**config.mk**
```make
export PLATFORM = asap7
export DESIGN_NAME = mmio_bridge
export DESIGN_NICKNAME = d
export VERILOG_FILES = /design/src/rtl/mmio_bridge_pkg.sv /design/src/rtl/key_debounce.sv /design/src/rtl/mmio_bridge.sv
export SDC_FILE = /design/constraint.sdc
export NUM_CORES = 1
export LEC_CHECK = 0
export BUFFER_PORTS_ARGS = -buffer_cell BUFx4_ASAP7_75t_R
export CAP_MARGIN = 0
export CORE_ASPECT_RATIO = 1.1
export CORE_MARGIN = 0.5
export CORE_UTILIZATION = 60
export CORNER = TC
export DETAILED_ROUTE_END_ITERATION = 7
export GPL_ROUTABILITY_DRIVEN = 0
export PLACE_DENSITY = 0.92
export SYNTH_ARGS = -nofsm -noshare
export SYNTH_HDL_FRONTEND = slang
export SYNTH_SLANG_ARGS = --single-unit
```
**constraint.sdc**
```tcl
# times in ps, capacitances in fF
create_clock -name clk -period 540 [get_ports clk]
set_input_delay 108 -clock clk [delete_from_list [all_inputs] [get_ports clk]]
set_output_delay 108 -clock clk [all_outputs]
set_load 3 [all_outputs]
```
**src/rtl/mmio_bridge_pkg.sv**
```systemverilog
// mmio_bridge_pkg: bus command codes, I/O address map and debounce FSM
// encodings shared by mmio_bridge and key_debounce.
package mmio_bridge_pkg;

    // CPU memory bus commands
    localparam logic [1:0] MNONE  = 2'b00;
    localparam logic [1:0] MREAD  = 2'b01;
    localparam logic [1:0] MWRITE = 2'b10;

    // I/O register addresses (mem_addr[8] = 1 selects the I/O page)
    localparam logic [8:0] ADDR_LED    = 9'h100;
    localparam logic [8:0] ADDR_SW     = 9'h140;
    localparam logic [8:0] ADDR_KEYEVT = 9'h141;
    localparam logic [8:0] ADDR_TICK   = 9'h142;

    // Debouncer states
    typedef enum logic [1:0] {
        DEB_UP        = 2'd0,
        DEB_WAIT_DOWN = 2'd1,
        DEB_DOWN      = 2'd2,
        DEB_WAIT_UP   = 2'd3
    } deb_state_t;

    // Lower half of the address space is RAM
    function automatic logic addr_is_ram(input logic [8:0] addr);
        return ~addr[8];
    endfunction

endpackage

```
**src/rtl/key_debounce.sv**
```systemverilog
// key_debounce: 2-flop synchronizer for one active-low key, followed by a
// four-state debouncer. o_press pulses for one cycle when a press is
// accepted; releases produce no pulse. o_state exposes the FSM state.
module key_debounce
    import mmio_bridge_pkg::*;
#(
    parameter int DEB_CYCLES = 500000
) (
    input  logic       i_clk,
    input  logic       i_rst,
    input  logic       i_key_n,
    output logic       o_press,
    output logic [1:0] o_state
);

    localparam int CW = $clog2(DEB_CYCLES + 1);
    localparam logic [CW-1:0] CNT_LAST = CW'(DEB_CYCLES - 1);

    logic [1:0]    r_sync;
    logic          w_sample;
    deb_state_t    r_state;
    deb_state_t    w_next;
    logic [CW-1:0] r_cnt;
    logic          w_cnt_last;
    logic          w_cnt_clr;
    logic          w_cnt_inc;

    // Synchronize the raw key; reset value 1 means "released"
    always_ff @(posedge i_clk or posedge i_rst) begin
        if (i_rst) r_sync <= 2'b11;
        else       r_sync <= {r_sync[0], i_key_n};
    end

    assign w_sample   = r_sync[1];
    assign w_cnt_last = (r_cnt == CNT_LAST);

    // FSM state register
    always_ff @(posedge i_clk or posedge i_rst) begin
        if (i_rst) r_state <= DEB_UP;
        else       r_state <= w_next;
    end

    // Next-state: a level must hold DEB_CYCLES samples in a WAIT state
    always_comb begin
        w_next = r_state;
        case (r_state)
            DEB_UP:        if (!w_sample) w_next = DEB_WAIT_DOWN;
            DEB_WAIT_DOWN: if (w_sample) w_next = DEB_UP;
                           else if (w_cnt_last) w_next = DEB_DOWN;
            DEB_DOWN:      if (w_sample) w_next = DEB_WAIT_UP;
            DEB_WAIT_UP:   if (!w_sample) w_next = DEB_DOWN;
                           else if (w_cnt_last) w_next = DEB_UP;
            default:       w_next = DEB_UP;
        endcase
    end

    // Outputs: counter control and the one-cycle press pulse
    always_comb begin
        w_cnt_clr = 1'b0;
        w_cnt_inc = 1'b0;
        o_press   = 1'b0;
        case (r_state)
            DEB_UP:        w_cnt_clr = ~w_sample;
            DEB_WAIT_DOWN: begin
                w_cnt_inc = ~w_sample & ~w_cnt_last;
                o_press   = ~w_sample & w_cnt_last;
            end
            DEB_DOWN:      w_cnt_clr = w_sample;
            DEB_WAIT_UP:   w_cnt_inc = w_sample & ~w_cnt_last;
            default:       w_cnt_clr = 1'b1;
        endcase
    end

    // Stable-sample counter
    always_ff @(posedge i_clk or posedge i_rst) begin
        if (i_rst)          r_cnt <= '0;
        else if (w_cnt_clr) r_cnt <= '0;
        else if (w_cnt_inc) r_cnt <= r_cnt + 1'b1;
    end

    assign o_state = r_state;

endmodule

```
**src/rtl/mmio_bridge.sv**
```systemverilog
// mmio_bridge: decodes the 9-bit CPU bus address into RAM and I/O registers
// (LED, synchronized switches, clear-on-read key events, tick counter) and
// returns a single combinational read mux.
// Optional tick counter at 0x142 is built when MMIO_BRIDGE_TICK_EN is defined;
// otherwise 0x142 behaves as an unmapped address.
module mmio_bridge
    import mmio_bridge_pkg::*;
#(
    parameter int DEB_CYCLES = 500000,
    parameter int TICK_DIV   = 50000
) (
    input  logic        clk,
    input  logic        reset,
    input  logic [1:0]  mem_cmd,
    input  logic [8:0]  mem_addr,
    input  logic [15:0] wdata,
    input  logic [15:0] ram_dout,
    input  logic [7:0]  sw,
    input  logic [1:0]  key_n,
    output logic [15:0] rdata,
    output logic        ram_write,
    output logic [7:0]  ledr
);

    logic [7:0]  r_ledr;
    logic [7:0]  r_sw_meta;
    logic [7:0]  r_sw_sync;
    logic [1:0]  r_evt;
    logic        r_rd_evt_q;
    logic        w_rd_evt;
    logic        w_evt_clr;
    logic [1:0]  w_press;
    logic [1:0]  w_key0_state;
    logic [1:0]  w_key1_state;
    logic [15:0] w_tick_rdata;
    logic        w_wr_led;

    assign ram_write = (mem_cmd == MWRITE) & addr_is_ram(mem_addr);
    assign w_wr_led  = (mem_cmd == MWRITE) & (mem_addr == ADDR_LED);
    assign ledr      = r_ledr;

    // LED register
    always_ff @(posedge clk or posedge reset) begin
        if (reset)         r_ledr <= 8'h00;
        else if (w_wr_led) r_ledr <= wdata[7:0];
    end

    // Two-flop switch synchronizer
    always_ff @(posedge clk or posedge reset) begin
        if (reset) begin
            r_sw_meta <= 8'h00;
            r_sw_sync <= 8'h00;
        end else begin
            r_sw_meta <= sw;
            r_sw_sync <= r_sw_meta;
        end
    end

    key_debounce #(.DEB_CYCLES(DEB_CYCLES)) u_key0 (
        .i_clk   (clk),
        .i_rst   (reset),
        .i_key_n (key_n[0]),
        .o_press (w_press[0]),
        .o_state (w_key0_state)
    );

    key_debounce #(.DEB_CYCLES(DEB_CYCLES)) u_key1 (
        .i_clk   (clk),
        .i_rst   (reset),
        .i_key_n (key_n[1]),
        .o_press (w_press[1]),
        .o_state (w_key1_state)
    );

    // Debounce state is kept on the sub-module ports for observation only
    logic w_unused_dbg;
    assign w_unused_dbg = ^{w_key0_state, w_key1_state};

    // Event flags clear when a KEYEVT read ends, so a multi-cycle read
    // sees a stable value; a same-cycle press wins over the clear.
    assign w_rd_evt  = (mem_cmd == MREAD) & (mem_addr == ADDR_KEYEVT);
    assign w_evt_clr = r_rd_evt_q & ~w_rd_evt;

    // Read-end detector and sticky key event flags
    always_ff @(posedge clk or posedge reset) begin
        if (reset) begin
            r_rd_evt_q <= 1'b0;
            r_evt      <= 2'b00;
        end else begin
            r_rd_evt_q <= w_rd_evt;
            r_evt      <= (r_evt & ~{2{w_evt_clr}}) | w_press;
        end
    end

`ifdef MMIO_BRIDGE_TICK_EN
    localparam int PW = $clog2(TICK_DIV + 1);
    localparam logic [PW-1:0] PRESC_LAST = PW'(TICK_DIV - 1);

    logic [PW-1:0] r_presc;
    logic [15:0]   r_tick;
    logic          w_wr_tick;

    assign w_wr_tick    = (mem_cmd == MWRITE) & (mem_addr == ADDR_TICK);
    assign w_tick_rdata = r_tick;

    // Prescaler and tick counter; a CPU write overrides the increment
    always_ff @(posedge clk or posedge reset) begin
        if (reset) begin
            r_presc <= '0;
            r_tick  <= 16'h0000;
        end else if (w_wr_tick) begin
            r_presc <= '0;
            r_tick  <= wdata;
        end else if (r_presc == PRESC_LAST) begin
            r_presc <= '0;
            r_tick  <= r_tick + 16'h0001;
        end else begin
            r_presc <= r_presc + 1'b1;
        end
    end
`else
    assign w_tick_rdata = 16'h0000;

    // Upper write-data bits and TICK_DIV only matter when the tick exists
    logic w_unused_tick;
    assign w_unused_tick = (^wdata[15:8]) ^ (TICK_DIV == 0);
`endif

    // Read mux; anything not explicitly mapped returns zero
    always_comb begin
        rdata = 16'h0000;
        if (mem_cmd == MREAD) begin
            if (addr_is_ram(mem_addr)) begin
                rdata = ram_dout;
            end else begin
                case (mem_addr)
                    ADDR_LED:    rdata = {8'h00, r_ledr};
                    ADDR_SW:     rdata = {8'h00, r_sw_sync};
                    ADDR_KEYEVT: rdata = {14'h0000, r_evt};
                    ADDR_TICK:   rdata = w_tick_rdata;
                    default:     rdata = 16'h0000;
                endcase
            end
        end
    end

endmodule
```
**asap7_excerpts/config.mk**
```make
# From asap7/config.mk (excerpt)
# The design's config.mk overrides what is set with ?=.
export DONT_USE_CELLS          = *x1p*_ASAP7* *xp*_ASAP7*
export DONT_USE_CELLS          += SDF* ICG*
export IO_PLACER_H             ?= M4
export IO_PLACER_V             ?= M5
export PLACE_DENSITY ?= 0.60
export MIN_ROUTING_LAYER       ?= M2
export MIN_CLK_ROUTING_LAYER   ?= M4
export MAX_ROUTING_LAYER       ?= M7
```
**asap7_excerpts/tech.lef**
```lef
# From asap7/lef/asap7_tech_1x_201209.lef (excerpt)
LAYER M1
  TYPE ROUTING ;
  DIRECTION VERTICAL ;
  PITCH 0.036 ;
  WIDTH 0.018 ;
END M1
LAYER M2
  TYPE ROUTING ;
  DIRECTION HORIZONTAL ;
  WIDTH 0.018 ;
  PITCH 0.045 0.036 ;
END M2
LAYER M3
  TYPE ROUTING ;
  DIRECTION VERTICAL ;
  PITCH 0.036 ;
  WIDTH 0.018 ;
END M3
LAYER M4
  TYPE ROUTING ;
  DIRECTION HORIZONTAL ;
  PITCH 0.048 ;
  WIDTH 0.024 ;
END M4
LAYER M5
  TYPE ROUTING ;
  DIRECTION VERTICAL ;
  PITCH 0.048 ;
  WIDTH 0.024 ;
END M5
LAYER M6
  TYPE ROUTING ;
  DIRECTION HORIZONTAL ;
  PITCH 0.064 ;
  WIDTH 0.032 ;
END M6
LAYER M7
  TYPE ROUTING ;
  DIRECTION VERTICAL ;
  PITCH 0.064 ;
  WIDTH 0.032 ;
  TYPE ROUTING ;
  DIRECTION VERTICAL ;
END M7
# From asap7/lef/asap7sc7p5t_28_R_1x_220121a.lef (excerpt)
SITE asap7sc7p5t
  CLASS CORE ;
  SIZE 0.054 BY 0.270 ;
END asap7sc7p5t
```
**asap7_excerpts/setRC.tcl**
```tcl
# From asap7/setRC.tcl (excerpt)
# Resistance in kohm and capacitance in fF, per um of wire. Final timing uses extracted values instead.
set_layer_rc -layer M2 -resistance 4.62311E-02 -capacitance 1.84542E-01
set_layer_rc -layer M3 -resistance 3.63251E-02 -capacitance 1.53955E-01
set_layer_rc -layer M4 -resistance 2.03083E-02 -capacitance 1.89434E-01
set_layer_rc -layer M5 -resistance 1.93005E-02 -capacitance 1.71593E-01
set_layer_rc -layer M6 -resistance 1.18619E-02 -capacitance 1.76146E-01
set_layer_rc -layer M7 -resistance 1.25311E-02 -capacitance 1.47030E-01
set_wire_rc -signal -resistance 3.23151E-02 -capacitance 1.73323E-01
set_wire_rc -clock -resistance 5.13971E-02 -capacitance 1.44549E-01
```
**asap7_excerpts/cells.lib**
```liberty
/* Parts of the Liberty data used for synthesis and timing (excerpt, values as in the source).
   Cells: for some kinds of gate, the type with the most total area after synthesis. Some cells of
   the worst setup path after layout are included. Delay tables are given for some arcs of that
   path. Of an arc's conditions, only those that set its delay on the path are kept. Units and
   nominal conditions, the same in each file, are given once. Other cells, attributes and tables are
   omitted. */
/* asap7/lib/NLDM/asap7sc7p5t_INVBUF_RVT_TT_nldm_220122.lib.gz */
library (asap7sc7p5t_INVBUF_RVT_TT_nldm_211120) {
  delay_model : table_lookup;
  capacitive_load_unit (1,ff);
  leakage_power_unit : "1pW";
  time_unit : "1ps";
  voltage_unit : "1V";
  input_threshold_pct_fall : 50;
  input_threshold_pct_rise : 50;
  nom_temperature : 25;
  nom_voltage : 0.7;
  output_threshold_pct_fall : 50;
  output_threshold_pct_rise : 50;
  slew_lower_threshold_pct_fall : 10;
  slew_lower_threshold_pct_rise : 10;
  slew_upper_threshold_pct_fall : 90;
  slew_upper_threshold_pct_rise : 90;
  operating_conditions (PVT_0P7V_25C) {
    process : 1;
    temperature : 25;
    voltage : 0.7;
  }
  lu_table_template (delay_template_7x7_x1) {
    variable_1 : input_net_transition;
    variable_2 : total_output_net_capacitance;
  }
  cell (BUFx4_ASAP7_75t_R) {
    area : 0.10206;
    pin (Y) {
      direction : output;
      function : "A";
      timing () {
        related_pin : "A";
        timing_sense : positive_unate;
        timing_type : combinational;
        cell_rise (delay_template_7x7_x1) {
          index_1 ("5, 10, 20, 40, 80, 160, 320");
          index_2 ("2.88, 5.76, 11.52, 23.04, 46.08, 92.16, 184.32");
          values ( \
            "23.7587, 27.5835, 34.109, 46.0553, 69.2477, 115.287, 207.132", \
            "25.4088, 29.4016, 35.8348, 47.7925, 71.0026, 117.017, 208.998", \
            "28.9771, 32.7854, 39.2986, 51.2578, 74.4463, 120.468, 212.361", \
            "35.6106, 39.4194, 45.9622, 57.8366, 80.9503, 126.823, 218.753", \
            "45.6689, 49.6695, 56.3117, 68.2579, 91.2404, 137.248, 229.125", \
            "59.2667, 63.6185, 70.3686, 82.6114, 105.562, 151.419, 242.973", \
            "76.7032, 81.6944, 89.2514, 101.57, 124.54, 170.265, 262.29" \
          );
        }
      }
    }
    pin (A) {
      direction : input;
      capacitance : 0.538751;
    }
  }
  cell (INVx1_ASAP7_75t_R) {
    area : 0.04374;
    leakage_power () {
      value : 51.1588;
    }
    pin (Y) {
      direction : output;
      function : "!A";
    }
    pin (A) {
      direction : input;
      capacitance : 0.619928;
    }
  }
}
/* asap7/lib/NLDM/asap7sc7p5t_OA_RVT_TT_nldm_211120.lib.gz */
library (asap7sc7p5t_OA_RVT_TT_nldm_211120) {
  lu_table_template (delay_template_7x7_x1) {
    variable_1 : input_net_transition;
    variable_2 : total_output_net_capacitance;
  }
  cell (OA222x2_ASAP7_75t_R) {
    area : 0.17496;
    pin (Y) {
      direction : output;
      function : "(A1 * B1 * C1) + (A1 * B1 * C2) + (A1 * B2 * C1) + (A1 * B2 * C2) + (A2 * B1 * C1) + (A2 * B1 * C2) + (A2 * B2 * C1) + (A2 * B2 * C2)";
      timing () {
        related_pin : "B1";
        timing_sense : positive_unate;
        timing_type : combinational;
        when : "(A1 * A2 * !B2 * !C1 * C2)";
        cell_fall (delay_template_7x7_x1) {
          index_1 ("5, 10, 20, 40, 80, 160, 320");
          index_2 ("1.44, 2.88, 5.76, 11.52, 23.04, 46.08, 92.16");
          values ( \
            "29.91, 33.8077, 40.0571, 50.6508, 70.0139, 107.671, 182.621", \
            "31.4557, 35.351, 41.602, 52.2018, 71.5635, 109.217, 184.172", \
            "34.4264, 38.3147, 44.5619, 55.1623, 74.5308, 112.192, 187.144", \
            "41.102, 44.9855, 51.2204, 61.8115, 81.2108, 118.881, 193.827", \
            "51.804, 55.8992, 62.3011, 73.0855, 92.5462, 130.237, 205.194", \
            "66.639, 71.1038, 77.9117, 89.014, 108.688, 146.633, 221.492", \
            "86.574, 91.6838, 99.1873, 110.868, 130.75, 168.599, 243.757" \
          );
        }
      }
    }
    pin (A1) {
      direction : input;
      capacitance : 0.589071;
    }
    pin (A2) {
      direction : input;
      capacitance : 0.54543;
    }
    pin (B1) {
      direction : input;
      capacitance : 0.544597;
    }
    pin (B2) {
      direction : input;
      capacitance : 0.498912;
    }
    pin (C1) {
      direction : input;
      capacitance : 0.548482;
    }
    pin (C2) {
      direction : input;
      capacitance : 0.515187;
    }
  }
}
/* asap7/lib/NLDM/asap7sc7p5t_SEQ_RVT_TT_nldm_220123.lib */
library (asap7sc7p5t_SEQ_RVT_TT_nldm_220123) {
  cell (DFFASRHQNx1_ASAP7_75t_R) {
    area : 0.37908;
    leakage_power () {
      value : 288.555;
    }
    pin (QN) {
      direction : output;
      function : "IQN";
    }
    pin (CLK) {
      direction : input;
      capacitance : 0.462899;
    }
    pin (D) {
      direction : input;
      capacitance : 0.561679;
    }
    pin (RESETN) {
      direction : input;
      capacitance : 0.73979;
    }
    pin (SETN) {
      direction : input;
      capacitance : 1.07945;
    }
    ff (IQN,IQNN) {
      clear : "!SETN";
      clocked_on : "CLK";
      next_state : "!D";
      preset : "!RESETN";
    }
  }
}
/* asap7/lib/NLDM/asap7sc7p5t_SIMPLE_RVT_TT_nldm_211120.lib.gz */
library (asap7sc7p5t_SIMPLE_RVT_TT_nldm_211120) {
  lu_table_template (delay_template_7x7_x1) {
    variable_1 : input_net_transition;
    variable_2 : total_output_net_capacitance;
  }
  cell (NAND2x1_ASAP7_75t_R) {
    area : 0.08748;
    leakage_power () {
      value : 91.2355;
    }
    pin (Y) {
      direction : output;
      function : "(!A) + (!B)";
    }
    pin (A) {
      direction : input;
      capacitance : 0.990183;
    }
    pin (B) {
      direction : input;
      capacitance : 0.990331;
    }
  }
  cell (OR5x1_ASAP7_75t_R) {
    area : 0.11664;
    pin (Y) {
      direction : output;
      function : "(A) + (B) + (C) + (D) + (E)";
      timing () {
        related_pin : "E";
        timing_sense : positive_unate;
        timing_type : combinational;
        cell_fall (delay_template_7x7_x1) {
          index_1 ("5, 10, 20, 40, 80, 160, 320");
          index_2 ("0.72, 1.44, 2.88, 5.76, 11.52, 23.04, 46.08");
          values ( \
            "45.4282, 49.9858, 57.2298, 69.0952, 89.6148, 127.793, 202.651", \
            "46.5301, 51.051, 58.3369, 70.1981, 90.7104, 128.885, 203.747", \
            "48.4148, 52.9409, 60.2208, 72.0801, 92.6114, 130.787, 205.631", \
            "51.6454, 56.1852, 63.4548, 75.3126, 95.836, 134.026, 208.878", \
            "56.4926, 61.1164, 68.4875, 80.4544, 101.062, 139.182, 214.048", \
            "62.7173, 67.5539, 75.1443, 87.3886, 108.389, 146.953, 221.826", \
            "71.0968, 76.2651, 84.3625, 97.1768, 118.579, 157.382, 232.573" \
          );
        }
      }
    }
    pin (A) {
      direction : input;
      capacitance : 0.516661;
    }
    pin (B) {
      direction : input;
      capacitance : 0.469667;
    }
    pin (C) {
      direction : input;
      capacitance : 0.468006;
    }
    pin (D) {
      direction : input;
      capacitance : 0.468636;
    }
    pin (E) {
      direction : input;
      capacitance : 0.505944;
    }
  }
}
```
### Word level (Yosys, flattened, before mapping)

Index checks and enable logic that the tools add are counted.

| word-level totals | value |
|---|---|
| flip-flop bits (word level) | 73 |
| latch bits | 0 |
| memory bits (writable) | 0 |
| bits in read-only memories | 0 |
| output and inout bits | 25 |
| memories | 0 |

| cells by class | value |
|---|---|
| $add $sub $neg | 2 |
| multiply operators | 0 |
| div/mod/pow operators | 0 |
| order comparisons | 0 |
| equal/unequal tests | 21 |
| shift operators | 0 |
| multiplexer cells | 27 |
| bitwise logic cells | 19 |
| reductions and logical operators | 6 |

Operators by type and width:

| cell | count |
|---|---|
| 19-bit two-way mux | 4 |
| 19-bit by 1-bit adder with 19-bit output, second input constant | 2 |
| 19-bit equality test, second input constant | 2 |
| 16-bit two-way mux | 2 |
| 9-bit equality test, second input constant | 3 |
| 2-bit two-way mux | 12 |
| 8-bit case mux with 3 select lines | 1 |
| 2-bit case mux with 4 select lines | 2 |
| 1-bit AND | 10 |
| 2-bit equality test, second input constant | 5 |
| 1-bit case mux with 2 select lines | 4 |
| 4-bit AND reduction | 2 |
| 2-bit by 1-bit equality test with 1-bit output, second input constant | 3 |
| 3-bit by 1-bit inequality test with 1-bit output, second input constant | 2 |
| 3-bit inequality test, second input constant | 2 |
| 1-bit inverter | 6 |
| 2-bit zero test | 2 |
| 2-bit by 1-bit inequality test with 1-bit output, second input constant | 2 |
| 2-bit inequality test, second input constant | 2 |
| 2-bit nonzero test | 2 |
| 2-bit AND | 1 |
| 1-bit two-way mux | 2 |
| 2-bit inverter | 1 |
| 2-bit OR | 1 |

### Depth between registers and ports, before layout

| logic depth | value |
|---|---|
| depth after elaboration | 7 |
| mapped depth | 9 |

### By module

Synthesis repeated with hierarchy kept, for this count alone.

| unflattened totals | value |
|---|---|
| cell total of the unflattened synthesis | 348 |
| area total of the unflattened synthesis | 52.459 um2 |

By module, submodules not included:

| module | times used | cells an instance | area an instance (um2) | sequential area each (um2) |
|---|---|---|---|---|
| key_debounce | 2 | 111 | 17.102 | 8.719 |
| mmio_bridge | 1 | 126 | 18.254 | 10.235 |

### Worst setup path before layout

No wires, ideal clock.

| timing path | value |
|---|---|
| kind | input-to-output |
| start | input port mem_addr[1] |
| end | output port rdata[0] |
| data arrival time | 275.1 ps |
| path slack | 156.9 ps |
| stages on the path | 5 |
| buffers on the path | 0 |
| cell sequence | OR3x1 OR5x1 OR2x2 OA222x2 OAI22x1 |

| on the way | value |
|---|---|
| cells in the longest elaborated chain, start to end | 4 |
| elaborated cells between the ends (all ways) | 6 |

RTL lines:

| item | RTL line | RTL |
|---|---|---|
| start, declared | mmio_bridge.sv:15 | `input logic [8:0] mem_addr,` |
| 9-bit equality test | mmio_bridge.sv:136 | `case (mem_addr)` |
| 8-bit case mux with 3 select lines * | mmio_bridge.sv:136 |  |
| 16-bit two-way mux * | mmio_bridge.sv:133 | `if (addr_is_ram(mem_addr)) begin` |
| 16-bit two-way mux * | mmio_bridge.sv:132 | `if (mem_cmd == MREAD) begin` |
| end, declared | mmio_bridge.sv:20 | `output logic [15:0] rdata,` |

Every way passes the cells marked *; elsewhere a longest branch is shown, timed or not.

### Final worst setup path

Same ends and word-level chain as after synthesis.

### The excerpt's cells in the synthesized netlist

Cells by type:

| library cell | count | area of all instances (um2) |
|---|---|---|
| DFFASRHQNx1 | 73 | 27.673 |
| NAND2x1 | 32 | 2.799 |
| INVx1 | 53 | 2.318 |
| OA222x2 | 8 | 1.400 |
| OR5x1 | 12 | 1.400 |
| other types (26) | 167 | 17.088 |
| total | 345 | 52.678 |

### Cell delays on the worst setup path of the routed design

With extracted wires. A load is pins plus wire; the timer also models wire resistance, so a delay can differ from the table's value at that load.

| launch | value |
|---|---|
| kind | input-to-output |
| input arrival | 108.0 ps |

Arcs:

| library cell | pins | transitions | input wire delay (ps) | input transition (ps) | fanout | load capacitance (fF) | arc delay (ps) | arrival at the output (ps) |
|---|---|---|---|---|---|---|---|---|
| BUFx4 | A->Y | fall->fall | 0.0 | 0.1 | 1 | 0.80 | 22.0 | 130.0 |
| OR3x1 | C->Y | fall->fall | 0.1 | 9.7 | 2 | 1.37 | 32.2 | 162.3 |
| OR5x1 | E->Y | fall->fall | 0.1 | 16.5 | 2 | 1.36 | 51.7 | 214.1 |
| OR2x2 | B->Y | fall->fall | 0.1 | 21.0 | 8 | 5.90 | 36.7 | 250.9 |
| OA222x2 | B1->Y | fall->fall | 0.7 | 26.9 | 1 | 1.32 | 36.3 | 288.0 |
| OAI22x1 | B1->Y | fall->rise | 0.2 | 13.5 | 1 | 0.58 | 13.8 | 302.0 |
| BUFx4 | A->Y | rise->rise | 0.0 | 31.9 | 1 | 3.50 | 33.6 | 335.6 |

| at the end point | value |
|---|---|
| data arrival time | 336.1 ps |
| required time | 432.0 ps |
| path slack | 95.9 ps |

==> summary.md <==
Counting flops with an async set or reset pin after synthesis yields a share of 100%. Dividing the detail-routed wire length by the instance count gives 1.63 um. The worst pin sits at a relative slew slack of 52.8%. The cell row count came out at 36. The first detailed-routing pass took 4 iterations. The logs give 2.23% for the M4 global-route usage and 1570 um for the wire length of the first global-routing pass. In the final layout, the share of cells above drive strength 1 is 32.1%. Wire length on M3: 520 um. The final critical delay including setup and external delays came out at 444 ps.

For the worst setup path, the data arrival time is 336 ps. The post-synthesis average cell area was 0.153 um2. The count of antenna diodes in the layout was 0; the largest net degree at the start of global routing was 44. At the end of the flow, the number of nets in the layout was 546.

By instance count, the leading cell after synthesis is DFFASRHQNx1_ASAP7_75t_R. The number of max-slew violations in the final report is 0, and the total DRC errors in the routed layout is 0. Summing all non-filler instances in the final layout gives an area of 65.8 um2. The wire-length estimate of the detail-placed layout is 711 um. After the flow finishes, the layout carries non-filler instances totaling 568. The number of resized instances in the post-cts repair step is 0.

Overall die width: 9.93 um. The total of buffers placed on input and output ports was 71; the DRC marker count from the first detailed-route iteration was 61. The transition time at the pin with the least slew margin was 151 ps; the worst clock skew was 6.81 ps.

Detailed routing inserted a total of 3715 vias. The share of the clock period used by the worst path was 82.2%; the number of nets still failing antenna checks after routing was 0. Counting instances in the post-synthesis netlist gives the leading cell types as 73 x DFFASRHQNx1_ASAP7_75t_R, 53 x INVx1_ASAP7_75t_R, 32 x NAND2x1_ASAP7_75t_R. Final wirelength: 927 um.

The height of the chip was 10.8 um. Cell area after placement: 64.4 um2. For the filler cell count, the log shows 402. Using the TritonRoute via totals, the vias-per-cell ratio works out to 6.54. The storage element area was 27.7 um2; the power density of the placed cells was 3690 nW/um2. The number of warnings issued by yosys is 1. TritonCTS built the clock tree. The number of different library cells used by synthesis comes to 31. Global routing consumed, on the M3 layer, 25.7% of the routing resources. The tools report the number of hold violations in the final report as 0. The run gives 2 as the number of buffers between clock root and the deepest sink. The maximum clock rate is 2250 MHz.

The number of global-route vias before repair is 3727. The post-synthesis instance area came out at 52.7 um2. Setup repair after global routing left no endpoint under its margin. The tools report the H-tree depth as 3.

The worst setup path is launched from an input pin. The count of maximum capacitance violations was 0. The worst setup path category is input pin to primary output. The layer flagged by global routing as most heavily used is M3. The root buffer cell chosen for the clock tree is BUFx2_ASAP7_75t_R.

For this configuration, the core starts out at a cell density of 61.2%. The run finished with clean final reports. The clock latency on the worst-skew pair was 66 ps; the number of setup violations in the final report was 0. The number of cells produced by synthesis is 345. Counting tap cells, the placed design contains a total of 552 instances.

The overall global routing resource usage is 11.5%. Among all flip-flop cells after synthesis, the most frequent one is DFFASRHQNx1_ASAP7_75t_R. In the global route stage, M2 resource usage came out at 22.9%. The cell type with the highest aggregate area in the netlist is DFFASRHQNx1_ASAP7_75t_R. Wire segments on M4 add up to 69 um in the final route. In this run the worst path has a maximum fanout of 8. The run gives 432 ps as the required time at the endpoint of the critical path. After clock tree synthesis, the clock-pin slew on the worst setup and hold paths is 39 ps. The overall overflow remaining after global route is 0, and the worst IR drop on VDD is 0.00167 V.

The floorplan core area came out at 86.1 um2. The leakage power figure is 48.7 nW, and the area of combinational cells with multiple inputs is 21.8 um2. The synthesized design contains 73 register bits.

For this block, wires on M2 add up to 283 um. The post-synthesis sequential area ratio was 52.5%. The run gives 0 as the buffer count from post-CTS setup fixing.

The die covers 108 um2. The tools report the TritonCTS buffer count as 9. The tools report the quantity of hold-fixing buffers added after cts as 0. For the final routed database, the setup TNS stands at 0 ps.

After synthesis, the largest area contributor takes up 52.5% of total cell area. The worst hold-check path type is register to register. Ranked by total cell area, the synthesized netlist is headed by DFFASRHQNx1_ASAP7_75t_R 53%, NAND2x1_ASAP7_75t_R 5.3%, INVx1_ASAP7_75t_R 4.4%. Counting every sink on the clock net gives 73. Category of the worst setup path capture point: a primary output.

During I/O placement, the number of pins put on the boundary was 80. From synthesis to final layout, the design area changed by 25.0%.
==> cells in the final DEF, fill, tap and decap left out, types with 2 or more instances in the layout <==
cell / netlist / routed
AND2x2_ASAP7_75t_R: 17 / 17
AND3x1_ASAP7_75t_R: 20 / 20
AND3x2_ASAP7_75t_R: 3 / 3
AO21x1_ASAP7_75t_R: 3 / 3
AO32x1_ASAP7_75t_R: 2 / 2
AOI21x1_ASAP7_75t_R: 3 / 3
BUFx2_ASAP7_75t_R: 5 / 10
BUFx4_ASAP7_75t_R: 0 / 71
DFFASRHQNx1_ASAP7_75t_R: 73 / 73
INVx1_ASAP7_75t_R: 53 / 52
INVx2_ASAP7_75t_R: 1 / 2
INVx4_ASAP7_75t_R: 0 / 2
NAND2x1_ASAP7_75t_R: 32 / 32
NAND3x1_ASAP7_75t_R: 2 / 2
NOR2x1_ASAP7_75t_R: 9 / 9
NOR3x1_ASAP7_75t_R: 2 / 2
OA211x2_ASAP7_75t_R: 6 / 6
OA21x2_ASAP7_75t_R: 13 / 13
OA222x2_ASAP7_75t_R: 8 / 8
OAI21x1_ASAP7_75t_R: 10 / 10
OAI22x1_ASAP7_75t_R: 2 / 2
OR2x2_ASAP7_75t_R: 9 / 9
OR3x1_ASAP7_75t_R: 26 / 26
OR4x1_ASAP7_75t_R: 14 / 14
OR5x1_ASAP7_75t_R: 12 / 12
TIEHIx1_ASAP7_75t_R: 1 / 73
XNOR2x2_ASAP7_75t_R: 6 / 6
XOR2x2_ASAP7_75t_R: 6 / 6
==> sequential cells by signal, indices dropped and copies added, names as in the netlist <==
| name | count |
|---|---|
| u_key0.r_sync | 2 |
| u_key0.o_state | 2 |
| r_sw_meta | 8 |
| r_evt | 2 |
| ledr | 8 |
| u_key1.o_state | 2 |
| u_key1.r_sync | 2 |
| u_key0.r_cnt | 19 |
| r_rd_evt_q | 1 |
| r_sw_sync | 8 |
| u_key1.r_cnt | 19 |
==> metrics by stage <==
step                      hold slack, ps  total power [mW]  setup WS [ps]  util [%]
final                               38.9             0.243           95.9      76.5
after global routing                34.5             0.251           91.5      76.5
after CTS                           39.4             0.243           97.1      76.5
after detailed placement            46.9             0.155           97.7      74.9
after global placement              46.8             0.154            101      74.9
after floorplan                     46.6             0.141            148         -
==> routing by layer <==
metal | vias up | part of all wire (%)
M1 | 1395 | -
M2 | 2011 | 31
M5 | 0 | 5.7
M6 | 0 | 0
M4 | 71 | 7.4
M7 | - | 0
M3 | 238 | 56
==> path summary, 6_finish.rpt <==
| path | from | endpoint | slack (ps) | cells past startpoint |
|---|---|---|---|---|
| setup / recovery | mem_addr[1] | rdata[0] | 96 | 7 |
| hold / removal | u_key0.r_sync[0] | u_key0.r_sync[1] | 39 | 1 |
| setup reg to reg | u_key0.r_cnt[0] | u_key0.r_cnt[13] | 209 | 5 |
| hold reg to reg | u_key0.r_sync[0] | u_key0.r_sync[1] | 39 | 1 |
| max in group asynchronous | reset | u_key0.r_cnt[4] | 339 | 3 |
| min in group asynchronous | reset | r_sw_meta[0] | 72 | 2 |
==> cell families after synthesis <==
group / share of synthesized area (%)
XOR/XNOR: 3.99
AO/OA/AOI/OAI: 10.9
AND/OR/NAND/NOR: 26.4
buffers and inverters: 6.09
other: 0.0830
flip-flops: 52.5
==> where the power goes <==
part | leakage [nW] | switching (mW) | internal, mW
combinational | 35.4 | 0.0183 | 0.0179
sequential | 11.8 | 0.00452 | 0.111
clock | 1.55 | 0.0603 | 0.0313
total | 48.7 | 0.0831 | 0.160
==> critical path: stages <==
cell and delay, ps:
BUFx4_ASAP7_75t_R 22, OR3x1_ASAP7_75t_R 32, OR5x1_ASAP7_75t_R 52, OR2x2_ASAP7_75t_R 37, OA222x2_ASAP7_75t_R 36, OAI22x1_ASAP7_75t_R 14
BUFx4_ASAP7_75t_R 34
==> cell type report <==
| cell class | instances | area share (%) |
|---|---|---|
| clock buffer | 11 | 1.42 |
| clock inverter | 5 | 0.709 |
| inverter | 54 | 3.63 |
| multi-input combinational | 208 | 33.0 |
| sequential | 73 | 42.0 |
| tap | 72 | 3.19 |
| tie | 73 | 4.85 |
| timing repair buffer | 72 | 11.1 |
Note: power is estimated with default switching activity, not from simulation.
